==> src/rtl/dma_periph_endpoint.sv <==
// rtl/dma_periph_endpoint.sv - 8237A-style DMA peripheral endpoint with byte FIFO
module dma_periph_endpoint #(
    parameter int FIFO_DEPTH = 8,
    parameter int DREQ_WM    = 1
) (
    input  logic        CLK,
    input  logic        RESET_N,
    input  logic        arm,
    input  logic        abort,
    input  logic        dir,
    output logic        DREQ,
    input  logic        DACK_N,
    input  logic        IOR_N,
    input  logic        IOW_N,
    input  logic        EOP_N,
    input  logic [7:0]  DB_IN,
    output logic [7:0]  DB_OUT,
    output logic        DB_OE,
    input  logic [7:0]  wr_data,
    input  logic        wr_valid,
    output logic        wr_ready,
    output logic [7:0]  rd_data,
    output logic        rd_valid,
    input  logic        rd_ready,
    output logic        done,
    output logic [15:0] byte_cnt,
    output logic        err_ovf,
    output logic        err_unf,
    output logic        err_proto
);
    localparam int AW = $clog2(FIFO_DEPTH);

    typedef enum logic [1:0] {IDLE, ARMED, ACK, DONE} state_t;
    state_t state, next_state;

    logic          dir_q, ior_q, iow_q, dack_q, clash, eop_seen;
    logic [7:0]    db_in_q;
    logic [7:0]    mem [FIFO_DEPTH];
    logic [AW-1:0] rd_ptr, wr_ptr;
    logic [AW:0]   count;
    logic          empty, full, active, ack_low, both_low, wrong_dir, eop_set;
    logic          ior_xfer, iow_xfer, bus_pop, bus_push, ovf, unf;
    logic          loc_push, loc_pop, do_push, do_pop, req_cond;
    logic [7:0]    push_data;

    assign empty  = (count == '0);
    assign full   = (count == (AW+1)'(FIFO_DEPTH));
    assign active = (state == ARMED) || (state == ACK);

    // A transfer is the strobe rising edge with DACK_N held low across it;
    // a cycle in which both strobes overlapped poisons the whole strobe pair.
    assign ack_low   = ~DACK_N & ~dack_q;
    assign ior_xfer  = (state == ACK) & ack_low & ~ior_q & IOR_N & ~clash & ~dir_q;
    assign iow_xfer  = (state == ACK) & ack_low & ~iow_q & IOW_N & ~clash & dir_q;
    assign both_low  = ~DACK_N & ~IOR_N & ~IOW_N;
    assign wrong_dir = (state == ACK) & ~DACK_N & (dir_q ? ~IOR_N : ~IOW_N);
    assign eop_set   = active & ~DACK_N & ~EOP_N;

    assign bus_pop  = ior_xfer & ~empty;
    assign unf      = ior_xfer & empty;
    assign bus_push = iow_xfer & ~full;
    assign ovf      = iow_xfer & full;

    assign wr_ready  = ~full & ~dir_q;
    assign rd_valid  = ~empty & dir_q;
    assign rd_data   = mem[rd_ptr];
    assign loc_push  = wr_valid & wr_ready;
    assign loc_pop   = rd_valid & rd_ready;
    assign do_push   = loc_push | bus_push;
    assign do_pop    = loc_pop | bus_pop;
    assign push_data = dir_q ? db_in_q : wr_data;

    assign DB_OUT = (~dir_q & ~empty) ? mem[rd_ptr] : 8'h00;
    assign DB_OE  = active & ~DACK_N & ~IOR_N & ~dir_q;
    assign done   = (state == DONE);

    assign req_cond = dir_q ? ((FIFO_DEPTH - int'(count)) >= DREQ_WM)
                            : (int'(count) >= DREQ_WM);

    always_comb begin
        next_state = state;
        case (state)
            IDLE:    if (arm) next_state = ARMED;
            ARMED:   if (!DACK_N) next_state = ACK;
            ACK:     if (DACK_N) next_state = eop_seen ? DONE : ARMED;
            DONE:    next_state = IDLE;
            default: next_state = IDLE;
        endcase
        if (abort) next_state = IDLE;
    end

    always_ff @(posedge CLK) begin
        if (do_push && !abort) mem[wr_ptr] <= push_data;
    end

    always_ff @(posedge CLK or negedge RESET_N) begin
        if (!RESET_N) begin
            state     <= IDLE;
            DREQ      <= 1'b0;
            dir_q     <= 1'b0;
            ior_q     <= 1'b1;
            iow_q     <= 1'b1;
            dack_q    <= 1'b1;
            clash     <= 1'b0;
            eop_seen  <= 1'b0;
            db_in_q   <= 8'h00;
            rd_ptr    <= '0;
            wr_ptr    <= '0;
            count     <= '0;
            byte_cnt  <= 16'h0000;
            err_ovf   <= 1'b0;
            err_unf   <= 1'b0;
            err_proto <= 1'b0;
        end else begin
            state  <= next_state;
            ior_q  <= IOR_N;
            iow_q  <= IOW_N;
            dack_q <= DACK_N;
            DREQ   <= ~abort & active & (next_state != DONE) & req_cond;
            if (!IOW_N) db_in_q <= DB_IN;
            if (both_low) clash <= 1'b1;
            else if (IOR_N && IOW_N) clash <= 1'b0;

            if (abort) begin
                rd_ptr    <= '0;
                wr_ptr    <= '0;
                count     <= '0;
                eop_seen  <= 1'b0;
                err_ovf   <= 1'b0;
                err_unf   <= 1'b0;
                err_proto <= 1'b0;
            end else begin
                if (do_push) wr_ptr <= wr_ptr + AW'(1);
                if (do_pop)  rd_ptr <= rd_ptr + AW'(1);
                if (do_push && !do_pop)      count <= count + (AW+1)'(1);
                else if (do_pop && !do_push) count <= count - (AW+1)'(1);
                if (ior_xfer || iow_xfer) byte_cnt <= byte_cnt + 16'd1;

                if (state == IDLE && arm) begin
                    dir_q     <= dir;
                    byte_cnt  <= 16'h0000;
                    err_ovf   <= 1'b0;
                    err_unf   <= 1'b0;
                    err_proto <= 1'b0;
                    eop_seen  <= 1'b0;
                end else begin
                    if (ovf) err_ovf <= 1'b1;
                    if (unf) err_unf <= 1'b1;
                    if (both_low || wrong_dir) err_proto <= 1'b1;
                    if (state == DONE) eop_seen <= 1'b0;
                    else if (eop_set)  eop_seen <= 1'b1;
                end
            end
        end
    end
endmodule
==> config.mk <==
export PLATFORM = ihp-sg13g2
export DESIGN_NAME = dma_periph_endpoint
export DESIGN_NICKNAME = d
export VERILOG_FILES = /design/src/rtl/dma_periph_endpoint.sv
export SDC_FILE = /design/constraint.sdc
export NUM_CORES = 1
export LEC_CHECK = 0
export BUFFER_PORTS_ARGS = -buffer_cell sg13g2_buf_2
export CAP_MARGIN = 0
export CORE_ASPECT_RATIO = 0.8
export CORE_MARGIN = 17
export CORE_UTILIZATION = 30
export CTS_CLUSTER_SIZE = 5
export DETAILED_ROUTE_END_ITERATION = 8
export PLACE_DENSITY = 0.51
export SYNTH_ARGS = -nofsm -noshare
export SYNTH_HDL_FRONTEND = slang
export SYNTH_SLANG_ARGS = --single-unit
==> constraint.sdc <==
create_clock -name CLK -period 4.17 [get_ports CLK]
set_clock_uncertainty 0.05 [all_clocks]
set_input_delay 0.417 -clock CLK [delete_from_list [all_inputs] [get_ports CLK]]
set_output_delay 0.417 -clock CLK [all_outputs]
set_load 0.03 [all_outputs]
# ---- After elaboration in Yosys (flattened, before gate mapping)
# Memory sizes are Yosys's and may differ from the RTL's.
# Cells that the tools add are included.
dict set report op_classes {
  mux 36
  eq_ne 5
  add_sub_neg 6
  order_cmp 2
  reduce_logical 24
  bitwise 44
}
# operator n
set op_table {}
lappend op_table {{$mux 16} 2}
lappend op_table {{$and 1x1->1} 30}
lappend op_table {{$mux 1} 19}
lappend op_table {{$add 16x1->16 const B} 1}
lappend op_table {{$mux 8} 2}
lappend op_table {{$mux 3} 4}
lappend op_table {{$mux 4} 3}
lappend op_table {{$not 1->1} 12}
lappend op_table {{$reduce_bool 3->1} 4}
lappend op_table {{$mux 2} 5}
lappend op_table {{$pmux 2 s4} 1}
lappend op_table {{$reduce_bool 2->1} 4}
lappend op_table {{$add 3x1->3 const B} 2}
lappend op_table {{$ge 5x2->1 const B} 1}
lappend op_table {{$logic_and 1x1->1} 5}
lappend op_table {{$sub 4x4->5 const A} 1}
lappend op_table {{$add 4x1->4 const B} 1}
lappend op_table {{$eq 2x2->1 const B} 2}
lappend op_table {{$eq 4x4->1 const B} 1}
lappend op_table {{$ge 4x1->1 const B} 1}
lappend op_table {{$logic_not 4->1} 1}
lappend op_table {{$reduce_and 2->1} 2}
lappend op_table {{$reduce_bool 4->1} 1}
lappend op_table {{$sub 4x1->4 const B} 1}
lappend op_table {{other kinds (6)} 11}
dict set report word_totals {
  n_memories 1
  wordCells 134
  ram_bits 64
  input_bits 27
  out_inout_bits 40
  regBits 46
}
# name depth word_bits rd rd_ports_with_merged_regs write_ports line
set memory_table {}
lappend memory_table {mem 8 8 1 0 1 38} ;# logic [7:0] mem [FIFO_DEPTH];

# ---- Logic depth before layout (Yosys ltp)
# Gate-level depths: netlist (run 1).
dict set report depth {
  depth_word 14
  depth_mapped 9
  depth_no_buf 5
}

# ---- Least setup slack after synthesis (run 1)
# Ideal clock, no wire load.
dict set report synth_timing {
  path_type {reg2out}
  from {register rd_ptr[0]}
  to {output DB_OUT[0]}
  stages_incl_launch_ff 6
  n_path_buf 2
  path_slack_ps 2478
  t_arrival_ps 1225
  path_cell_list {dfrbpq_1 > buf_2 > buf_2 > mux4_1 > mux2_1 > and2_1}
}
dict set report synth_between {
  elab_chain_cells 2
}
# element line
set synth_rtl {}
lappend synth_rtl {{from (decl)} 39} ;# logic [AW-1:0] rd_ptr, wr_ptr;
lappend synth_rtl {{from (signal assigned)} 134} ;# if (do_pop) rd_ptr <= rd_ptr + AW'(1);
lappend synth_rtl {{$mem_v2 8x8} n/a}
lappend synth_rtl {{via rd_data[0]} 22} ;# output logic [7:0] rd_data,
lappend synth_rtl {{$mux 8} 73} ;# assign DB_OUT = (~dir_q & ~empty) ? mem[rd_ptr] : 8'h00;
lappend synth_rtl {{to (decl)} 17} ;# output logic [7:0] DB_OUT,
# The timed path passes the listed nets, and every way through them passes these cells.

# ---- Final worst setup path (run 1)
dict set report layout_timing {
  from {register count[1]}
  to {output DB_OUT[6]}
}
dict set report layout_between {
  elab_chain_cells 4
}
# element line
set layout_rtl {}
lappend layout_rtl {{from (decl)} 40} ;# logic [AW:0] count;
lappend layout_rtl {{from (signal assigned)} 135} ;# if (do_push && !do_pop) count <= count + (AW+1)'(1);
lappend layout_rtl {{from (signal assigned)} 136} ;# else if (do_pop && !do_push) count <= count - (AW+1)'(1);
lappend layout_rtl {{$logic_not 4->1} 46} ;# assign empty = (count == '0);
lappend layout_rtl {{$not 1->1} 73}
lappend layout_rtl {{$and 1x1->1} 73}
lappend layout_rtl {{$mux 8} 73}
# Every way passes these cells.

==> results_dict.tcl, run 1 <==
set metrics [dict create \
    fillerInstances 2006 \
    drive_gt1_share_pct 13.95 \
    syn_inst 470 \
    drv_slew 0 \
    ff_latch_area_um2 5389 \
    vias 3659 \
    grt_pass1_wl_um 29600 \
    cp.arrival_ns 1.81 \
    clock_path_buffers 2 \
    drtIter0Drc 196 \
    cp.required_ns 3.70 \
    max_freq_mhz 439.2 \
    synth_top_cell_area_share_pct 53.24 \
    rsz0062_at_grt "no" \
    routed_wl_um 18970 \
    synth_top_cell_by_area "dfrbpq_1" \
    hold_buffers 0 \
    multi_input_comb_area_um2 4238 \
    cts_root_buf "buf_8" \
    setup_tns_ns 0 \
    period_share_pct 54.60 \
    yosys_warnings 1 \
    fp-row-count 42 \
    cp_max_fo 8 \
    seqPwrFrac_pct 55.7 \
    cap_viol_max_count 0 \
    detail_route.wl_per_cell_um 31.51 \
    cts_setup_buffers 0 \
    power.net_switching_mw 0.5860 \
    post-dp-hpwl_um 14310 \
    period_needed_ns 2.277 \
    grt_max_degree 17 \
    path_buf_inv 1 \
    p_int_mw 2.401 \
    nNetsFinal 629 \
    clkSinkCount 110 \
    ant_nets 0 \
    die_w_um 239.4 \
    routabilityCongestion 0.4909 \
    cts_resized 0 \
    crit_chain "nor4_1, nor2_1, and2_1, buf_2" \
    ys_ff_latch 110 \
    synth.avg_cell_area_um2 21.54 \
    overflow 0 \
    critPathTopFamily "simple AND/OR/NAND/NOR gates" \
    path_class "reg -> out" \
    cp_slowest_cell "nor4_1" \
    synth.distinct_cells 32 \
    die-height_um 198.3 \
    core_area_um2 32540 \
    num_io_pins 67 \
    drv_fanout 1 \
    worstSetupEndpointType "primary output" \
    vias_per_cell 6.078 \
    synth.most_common_cell "dfrbpq_1" \
    min-delay-path-class "in -> reg" \
    peakVddDrop_mv 1.775 \
    power_density_nw_per_um2 254.7 \
    synthTopCellsByArea "dfrbpq_1 53%, mux2_1 18%, mux4_1 6.0%" \
    antenna_cells 0 \
    cts_tree "built" \
    clkPwrFrac_pct 29.5 \
    firstDrtPassIters 4 \
    placement.cell_area_um2 10980 \
    grt_pass1_vias 4059 \
    total_power_mw 2.989 \
    globalRouteTotalUtil_pct 5.526 \
    syn_to_final_growth_pct 15.93 \
    port_buffers 66 \
    switching_share_pct 19.61 \
    cts_buffers 17 \
    setup_violations 0 \
    stdcell_area_um2 11740 \
    clock_latency_ns 0.30 \
    relSlewSlack_pct 68.12 \
    tightestPinTransition_ns 0.7993 \
    antenna_found_initial 0 \
    seq_area_frac_synth_pct 53.24 \
    run_status "finished with violations" \
    fp.dieArea_um2 47470 \
    critPathLaunchType "register" \
    violations "fanout limit" \
    hold_violations 0 \
    drc 0 \
    synth_common_cells "110 x dfrbpq_1, 103 x mux2_1, 33 x nor2_1" \
    htreeDepth 4 \
    clk_pin_slew_ns 0.03 \
    critPathMaxStageDelay_ns 0.55 \
    combPwrFrac_pct 14.8 \
    tap_cells 0 \
    synth_area_um2 10120 \
    start_util_pct 31.11 \
    p_leak_nw 1369 \
    synth_flop_cell "dfrbpq_1" \
]
-- metrics by stage --
stage | util, % | instances | worst slack, ns | hold slack (ns)
after floorplan | - | 533 | 2.478 | 0.2420
after global placement | 33.73 | 583 | 1.751 | 0.2275
after detailed placement | 33.73 | 583 | 1.734 | 0.2292
after CTS | 36.07 | 602 | 1.856 | 0.2170
after global routing | 36.07 | 602 | 1.698 | 0.2293
final | 36.07 | 602 | 1.893 | 0.2385
-- power by group through the flow --
| stage | logic [mW] | registers, mW | clock network [mW] |
|---|---|---|---|
| after floorplan | 0.335 | 1.65 | 0 |
| after global placement | 0.445 | 1.68 | 0 |
| after detailed placement | 0.448 | 1.68 | 0 |
| after CTS | 0.451 | 1.67 | 0.901 |
| after global routing | 0.482 | 1.68 | 0.933 |
| final | 0.442 | 1.66 | 0.883 |
-- flip-flops by register name, indices dropped and copies added (netlist names) --
signal	count
dack_q	1
dir_q	1
err_ovf	1
iow_q	1
eop_seen	1
rd_ptr	3
byte_cnt	16
ior_q	1
mem	64
state	2
clash	1
count	4
DREQ	1
wr_ptr	3
err_proto	1
err_unf	1
db_in_q	8
-- cell families (layout without fill, tap and decap cells) --
family | count (synthesis) | in the layout | share of synthesized area [%]
DFF | 110 | 110 | 53.24
and+or+nand+nor | 135 | 135 | 12.35
other | 1 | 64 | 0.07170
xor gates and xnor gates | 7 | 7 | 1.004
AOI/OAI and AO/OA | 39 | 39 | 4.032
buffers and inverters | 59 | 128 | 4.822
muxes | 119 | 119 | 24.49
-- per-layer routing --
layer / part of all wire [%] / global-route usage [%] / routed length [µm]
Metal2: 52 / 13.09 / 9926
Metal3: 47 / 9.415 / 8852
Metal4: 1.0 / 0 / 193
Metal5: 0 / 0 / 0
-- layout make-up --
cell class,count,area share [%]
sequential,110,45.92
multi-input combinational,300,36.12
timing repair buffer,94,6.834
clock buffer,17,6.385
tie,64,3.958
inverter,15,0.6957
clock inverter,2,0.09276
-- final timing paths --
kind | start | endpoint | slack (ns) | cells after the start
max in group asynchronous | RESET_N | byte_cnt[12] | 3.10 | 4
worst max register to register | state[0] | mem[7][6] | 1.95 | 5
worst min register to register | err_unf | err_unf | 0.24 | 2
min in group asynchronous | RESET_N | err_proto | 0.47 | 2
worst max-delay path | count[1] | DB_OUT[6] | 1.89 | 4
worst min-delay path | dir | dir_q | 0.24 | 3
-- placed cells by master, fill, tap and decap left out, types with 7 or more instances in the layout --
cell type  count
dfrbpq_1     110
mux2_1       103
buf_2         66
tiehi         64
nor2_1        33
buf_1         28
inv_1         17
mux4_1        16
buf_16        16
nand2_1       14
nor2b_1       14
nand3_1       14
o21ai_1       14
and2_1        13
a21oi_1       11
nand4_1       10
nor3_1        10
and4_1         7
-- worst register-to-register path, delay by kind of cell (launching register included) --
kind | cells | stage delay [ns]
simple gates | 3 | 1.21
compound gates | 1 | 0.36
mux | 1 | 0.26
flops | 1 | 0.22
No activity file was read; power rests on OpenSTA's default activity.
==> inputs of run 2 (changes only) <==
--- a/config.mk
+++ b/config.mk
@@ -5,6 +5,7 @@
 export SDC_FILE = /design/constraint.sdc
 export NUM_CORES = 1
 export LEC_CHECK = 0
+export ABC_AREA = 1
 export BUFFER_PORTS_ARGS = -buffer_cell sg13g2_buf_2
 export CAP_MARGIN = 0
 export CORE_ASPECT_RATIO = 0.8
==> constraint.sdc (replaced) <==
create_clock -name CLK -period 2.4 [get_ports CLK]
set_clock_uncertainty 0.05 [all_clocks]
set_input_delay 0.24 -clock CLK [delete_from_list [all_inputs] [get_ports CLK]]
set_output_delay 0.24 -clock CLK [all_outputs]
set_load 0.03 [all_outputs]
==> run 2 against run 1 <==
The flow still finishes with violations (fanout limit). Synthesized cell count grew 21%. First-iteration DRC count shrank 19%. Worst hold slack lost 0.19 ns. Non-clock buffer count grew 6. Largest power group unchanged. Critical path type unchanged. Combinational power grew 130%. Critical path depth grew 3. Clock power grew 73%. Die area shrank 2.5%. Global-route usage grew 0.10 points. Largest cell class unchanged. Via count grew 15%.
==> results_dict.tcl, run 2 <==
set metrics [dict create \
    cp.required_ns 2.11 \
    fp.dieArea_um2 46300 \
    ys_ff_latch 110 \
    post-dp-hpwl_um 15160 \
    setup_tns_ns 0 \
    firstDrtPassIters 5 \
    route.metal4.wl_um 302 \
    postLayoutCoreUtil_pct 36.01 \
    min-delay-path-class "in -> reg" \
    synth_common_cells "110 x dfrbpq_1, 71 x nand2_1, 70 x inv_1" \
    seq_area_frac_synth_pct 54.83 \
    vias_per_cell 5.891 \
    wl_metal3_um 9710 \
    synth.avg_cell_area_um2 17.30 \
    cp_max_fo 8 \
    clock_latency_ns 0.30 \
    drtIter0Drc 158 \
    clk_pin_slew_ns 0.03 \
    drv_slew 0 \
    port_buffers 66 \
    cts_setup_buffers 0 \
    critPathMaxStageDelay_ns 0.29 \
    synth_area_um2 9829 \
    fillerInstances 2061 \
    cap_viol_max_count 0 \
    crit_chain "nand2_1, inv_1, buf_1, a221oi_1, a22oi_1, and2_1, buf_2" \
    cts_resized 0 \
    reg_top3 "mem: 64 flops, byte_cnt: 16 flops, db_in_q: 8 flops" \
    yosys_warnings 1 \
    tap_cells 0 \
    setup_violations 0 \
    rsz0062_at_grt "no" \
    start_util_pct 30.64 \
    die_w_um 236.4 \
    violations "fanout limit" \
    fp-row-count 42 \
    relSlewSlack_pct 86.31 \
    critPathLaunchType "register" \
    synth.most_common_cell "dfrbpq_1" \
    cts_root_buf "buf_8" \
    top_register "mem" \
    routabilityCongestion 0.5166 \
    cp.arrival_ns 1.75 \
    grt_pass1_vias 4390 \
    synth.distinct_cells 27 \
    period_share_pct 84.88 \
    core_area_um2 32080 \
    run_status "finished with violations" \
    num_io_pins 67 \
    final_common_cell "dfrbpq_1" \
    p_leak_nw 1337 \
    peakVddDrop_mv 14.20 \
    synth_top_cell_area_share_pct 54.83 \
    synth_flop_cell "dfrbpq_1" \
    worstSetupEndpointType "primary output" \
    hold_buffers 0 \
    ant_nets 0 \
    syn_inst 568 \
    nNetsFinal 743 \
    grt_max_degree 17 \
    tightestPinTransition_ns 0.3433 \
    antenna_cells 0 \
    vias 4218 \
    largest_reg_flops 64 \
    cts_tree "built" \
    detail_route.wl_per_cell_um 26.95 \
    path_class "reg -> out" \
    overflow 0 \
    globalRouteTotalUtil_pct 5.626 \
    hold_violations 0 \
    routed_wl_um 19300 \
    syn_to_final_growth_pct 17.54 \
    mostFrequentLayoutCells "110 x dfrbpq_1, 72 x inv_1, 71 x nand2_1, 68 x buf_2" \
    clkSinkCount 110 \
    period_needed_ns 2.037 \
    synthTopCellsByArea "dfrbpq_1 55%, mux2_1 8.9%, o21ai_1 5.9%" \
    drive_gt1_share_pct 14.39 \
    htreeDepth 4 \
    synth_top_cell_by_area "dfrbpq_1" \
    antenna_found_initial 0 \
    cts_buffers 17 \
    cp_slowest_cell "dfrbpq_1" \
    drc 0 \
    drv_fanout 1 \
    ff_latch_area_um2 5389 \
    grt_pass1_wl_um 29750 \
    wl_metal2_um 9286 \
    clock_path_buffers 2 \
    power_density_nw_per_um2 476.1 \
    max_freq_mhz 490.9 \
    multi_input_comb_area_um2 3690 \
    die-height_um 195.9 \
]
run 2: changes by cell type in the layout (fill, tap and decap cells not counted), sizes merged, moves of 9 or more:
cell,delta
a21oi,+12
nor3,+12
nand3,+12
o21ai,+50
mux2,-47
a221oi,+13
nand2,+61
and2,-9
mux4,-16
inv,+56
run 2: routing by layer:
| layer | vias up | global-route usage (%) | part of all wire, % |
|---|---|---|---|
| Metal1 | 2215 | - | - |
| Metal2 | 1946 | 12.13 | 48 |
| Metal3 | 57 | 10.48 | 50 |
| Metal4 | 0 | 0 | 1.6 |
| Metal5 | - | 0 | 0 |
run 2: cell type report:
cell class	instances	share of cell area, %
sequential	110	46.65
tie	64	4.021
timing repair buffer	100	7.350
multi-input combinational	352	31.95
clock buffer	17	6.487
inverter	71	3.455
clock inverter	2	0.09424
run 2: critical path, delay by kind of cell, from the launching register on:
kind,cells,cell delay [ns]
AO/OA/AOI/OAI,2,0.30
flip-flops,1,0.29
buffers and inverters,3,0.51
AND/OR/NAND/NOR,2,0.35
run 2: per-stage QoR:
step	cell area [µm²]	setup WS [ns]	power, mW	hold WS (ns)	std cells
2_1_floorplan	10290	0.8981	3.647	0.2280	631
3_3_place_gp	10790	0.4827	3.991	0.2385	697
3_5_place_dp	10790	0.5028	4.002	0.2468	697
4_1_cts	11550	0.3191	5.546	0.02467	716
5_1_grt	11550	0.1501	5.732	0.02185	716
6_report	11550	0.3630	5.500	0.04655	716
run 2: final timing paths:
path / from / end / slack (ns) / depth (start not counted)
max reg2reg: state[0] / mem[3][1] / 0.56 / 9
min: IOR_N / ior_q / 0.05 / 2
min reg2reg: mem[5][2] / mem[5][2] / 0.25 / 2
min in group asynchronous: RESET_N / byte_cnt[7] / 0.14 / 1
max in group asynchronous: RESET_N / dir_q / 1.47 / 4
max: rd_ptr[1] / DB_OUT[0] / 0.36 / 7
run 2: logic make-up (layout without fill, tap and decap cells):
family,Yosys count,in the layout,synth area share [%]
AND/OR/NAND/NOR,185,185,15.64
flip-flops,110,110,54.83
AO/OA/AOI/OAI,110,110,11.28
buffers and inverters,105,190,7.550
other,1,64,0.07384
XOR/XNOR,1,1,0.1477
multiplexers,56,56,10.49
run 2: report_power, final:
part / total, mW / switching, mW / internal (mW)
logic: 1.02 / 0.647 / 0.373
registers: 2.95 / 0.104 / 2.84
clock network: 1.53 / 0.529 / 1.00
==> inputs of run 3 (changes only) <==
==> constraint.sdc (replaced) <==
create_clock -name CLK -period 2.1 [get_ports CLK]
set_clock_uncertainty 0.05 [all_clocks]
set_input_delay 0.21 -clock CLK [delete_from_list [all_inputs] [get_ports CLK]]
set_output_delay 0.21 -clock CLK [all_outputs]
set_load 0.03 [all_outputs]
==> run 3 against run 2 <==
The flow still finishes with violations (fanout limit). Worst setup slack worse by 0.17 ns. Clock power is 14% higher. Combinational power is 15% higher. Worst hold slack worse by 0.0095 ns. Utilization is 0.11 points higher. Critical path type unchanged. Largest cell class unchanged. Highest routed layer unchanged.
==> results_dict.tcl, run 3 (same netlist as run 2, synthesis figures left out) <==
set metrics [dict create \
    power_density_nw_per_um2 542.9 \
    tap_cells 0 \
    cp_max_fo 8 \
    routabilityCongestion 0.5154 \
    stdcell_area_um2 11590 \
    min_path_cells 2 \
    cp.required_ns 1.84 \
    wl_metal3_um 9754 \
    die-height_um 195.9 \
    max_freq_mhz 524.6 \
    grt_max_degree 17 \
    cts_tree "built" \
    run_status "finished with violations" \
    tightestPinTransition_ns 0.3527 \
    final_common_cell "dfrbpq_1" \
    min_from "DACK_N" \
    vias 4155 \
    reg2reg_depth 9 \
    firstDrtPassIters 5 \
    cap_viol_max_count 0 \
    cp-startpoint "rd_ptr[1]" \
    rsz0062_at_grt "no" \
    die_w_um 236.4 \
    wl_metal2_um 9620 \
    cts_buffers 17 \
    drtIter0Drc 187 \
    hold_violations 0 \
    detail_route.wl_per_cell_um 27.20 \
    rr_startpoint "state[0]" \
    fp-row-count 42 \
    fillerInstances 2071 \
    cts_setup_buffers 0 \
    total_power_mw 6.291 \
    relSlewSlack_pct 85.93 \
    violations "fanout limit" \
    htreeDepth 4 \
    min-delay-path-class "in -> reg" \
    route.metal4.wl_um 158 \
    placed_cells 698 \
    drc 0 \
    routed_wl_um 19530 \
    nNetsFinal 745 \
    drv_fanout 1 \
    clock_path_buffers 2 \
    antenna_found_initial 0 \
    peakVddDrop_mv 7.859 \
    reg2reg_slack_ns 0.26 \
    critPathMaxStageDelay_ns 0.28 \
    antenna_cells 0 \
    reg_top3 "mem: 64 flops, byte_cnt: 16 flops, db_in_q: 8 flops" \
    cts_root_buf "buf_8" \
    p_leak_nw 1335 \
    clock_latency_ns 0.30 \
    drive_gt1_share_pct 14.76 \
    ant_nets 0 \
    period_needed_ns 1.906 \
    crit_path_frequent_cell "buf_2" \
    start_util_pct 30.64 \
    crit_chain "inv_1, nor2_1, buf_2, a221oi_1, a22oi_1, and2_1, buf_2" \
    grt_pass1_vias 4464 \
    mostFrequentLayoutCells "110 x dfrbpq_1, 72 x inv_1, 71 x nand2_1, 70 x buf_2" \
    setup_tns_ns 0 \
    globalRouteTotalUtil_pct 5.772 \
    overflow 0 \
    setup_violations 0 \
    worstSetupEndpointType "primary output" \
    fp.dieArea_um2 46300 \
    period_share_pct 90.77 \
    core_area_um2 32080 \
    drv_slew 0 \
    placement.cell_area_um2 10810 \
    path_class "reg -> out" \
    cp.arrival_ns 1.65 \
    top_register "mem" \
    critPathLaunchType "register" \
    syn_to_final_growth_pct 17.89 \
    port_buffers 66 \
    largest_reg_flops 64 \
    num_io_pins 67 \
    post-dp-hpwl_um 15360 \
    cp_slowest_cell "nor2_1" \
    fin_cells 718 \
    grt_pass1_wl_um 30580 \
    vias_per_cell 5.787 \
    clk_pin_slew_ns 0.03 \
    clkSinkCount 110 \
    postLayoutCoreUtil_pct 36.12 \
]
==> run 3: cell count changes in the layout (fill, tap and decap cells not counted) <==
cell           previous run  this run
dlygate4sd3_1             0         1
buf_2                    68        70
buf_1                    32        30
buf_4                     0         1
==> run 3: report_power, final <==
group / internal, mW / switching, mW / total (mW)
clock: 1.14 / 0.609 / 1.75
sequential: 3.25 / 0.115 / 3.37
combinational: 0.428 / 0.742 / 1.17
==> run 3: per-stage QoR <==
step,hold slack [ns],worst slack (ns)
global route,0.008713,0.003420
CTS,0.01617,0.1327
detailed placement,0.2461,0.2095
global placement,0.2367,0.2273
finish,0.03702,0.1938
floorplan,0.2193,0.6281
==> run 3: what timing repair did <==
action                     CTS  global route
hold buffers                 1             0
gates resized for setup      0             1
setup endpoints to repair    0             2
hold endpoints to repair     1             0
==> run 3: layout make-up <==
class / instances / area (µm²) / area share [%]
Clock buffer: 17 / 749.3 / 6.467
Clock inverter: 2 / 10.89 / 0.09396
Inverter: 71 / 399.2 / 3.445
Multi-Input combinational cell: 352 / 3690 / 31.85
Sequential cell: 110 / 5389 / 46.51
Tie cell: 64 / 464.5 / 4.009
Timing Repair Buffer: 102 / 883.6 / 7.626
==> run 3: worst paths after layout <==
kind | end
setup / recovery | DB_OUT[0]
hold / removal | dack_q
max in group asynchronous | db_in_q[7]
hold reg to reg | mem[0][3]
min in group asynchronous | byte_cnt[11]
setup reg to reg | mem[3][1]
==> run 3: layer usage <==
layer   share of wire (%)  GRT usage [%]
Metal2                 49          12.65
Metal3                 50          10.59
Metal4               0.81              0
Metal5                  0              0
==> run 3: critical path: cells and delay by family (launching register included) <==
| family | cells | cell delay, ns |
|---|---|---|
| compound gates | 2 | 0.28 |
| buf+inv | 3 | 0.40 |
| flops | 1 | 0.25 |
| simple gates | 2 | 0.40 |
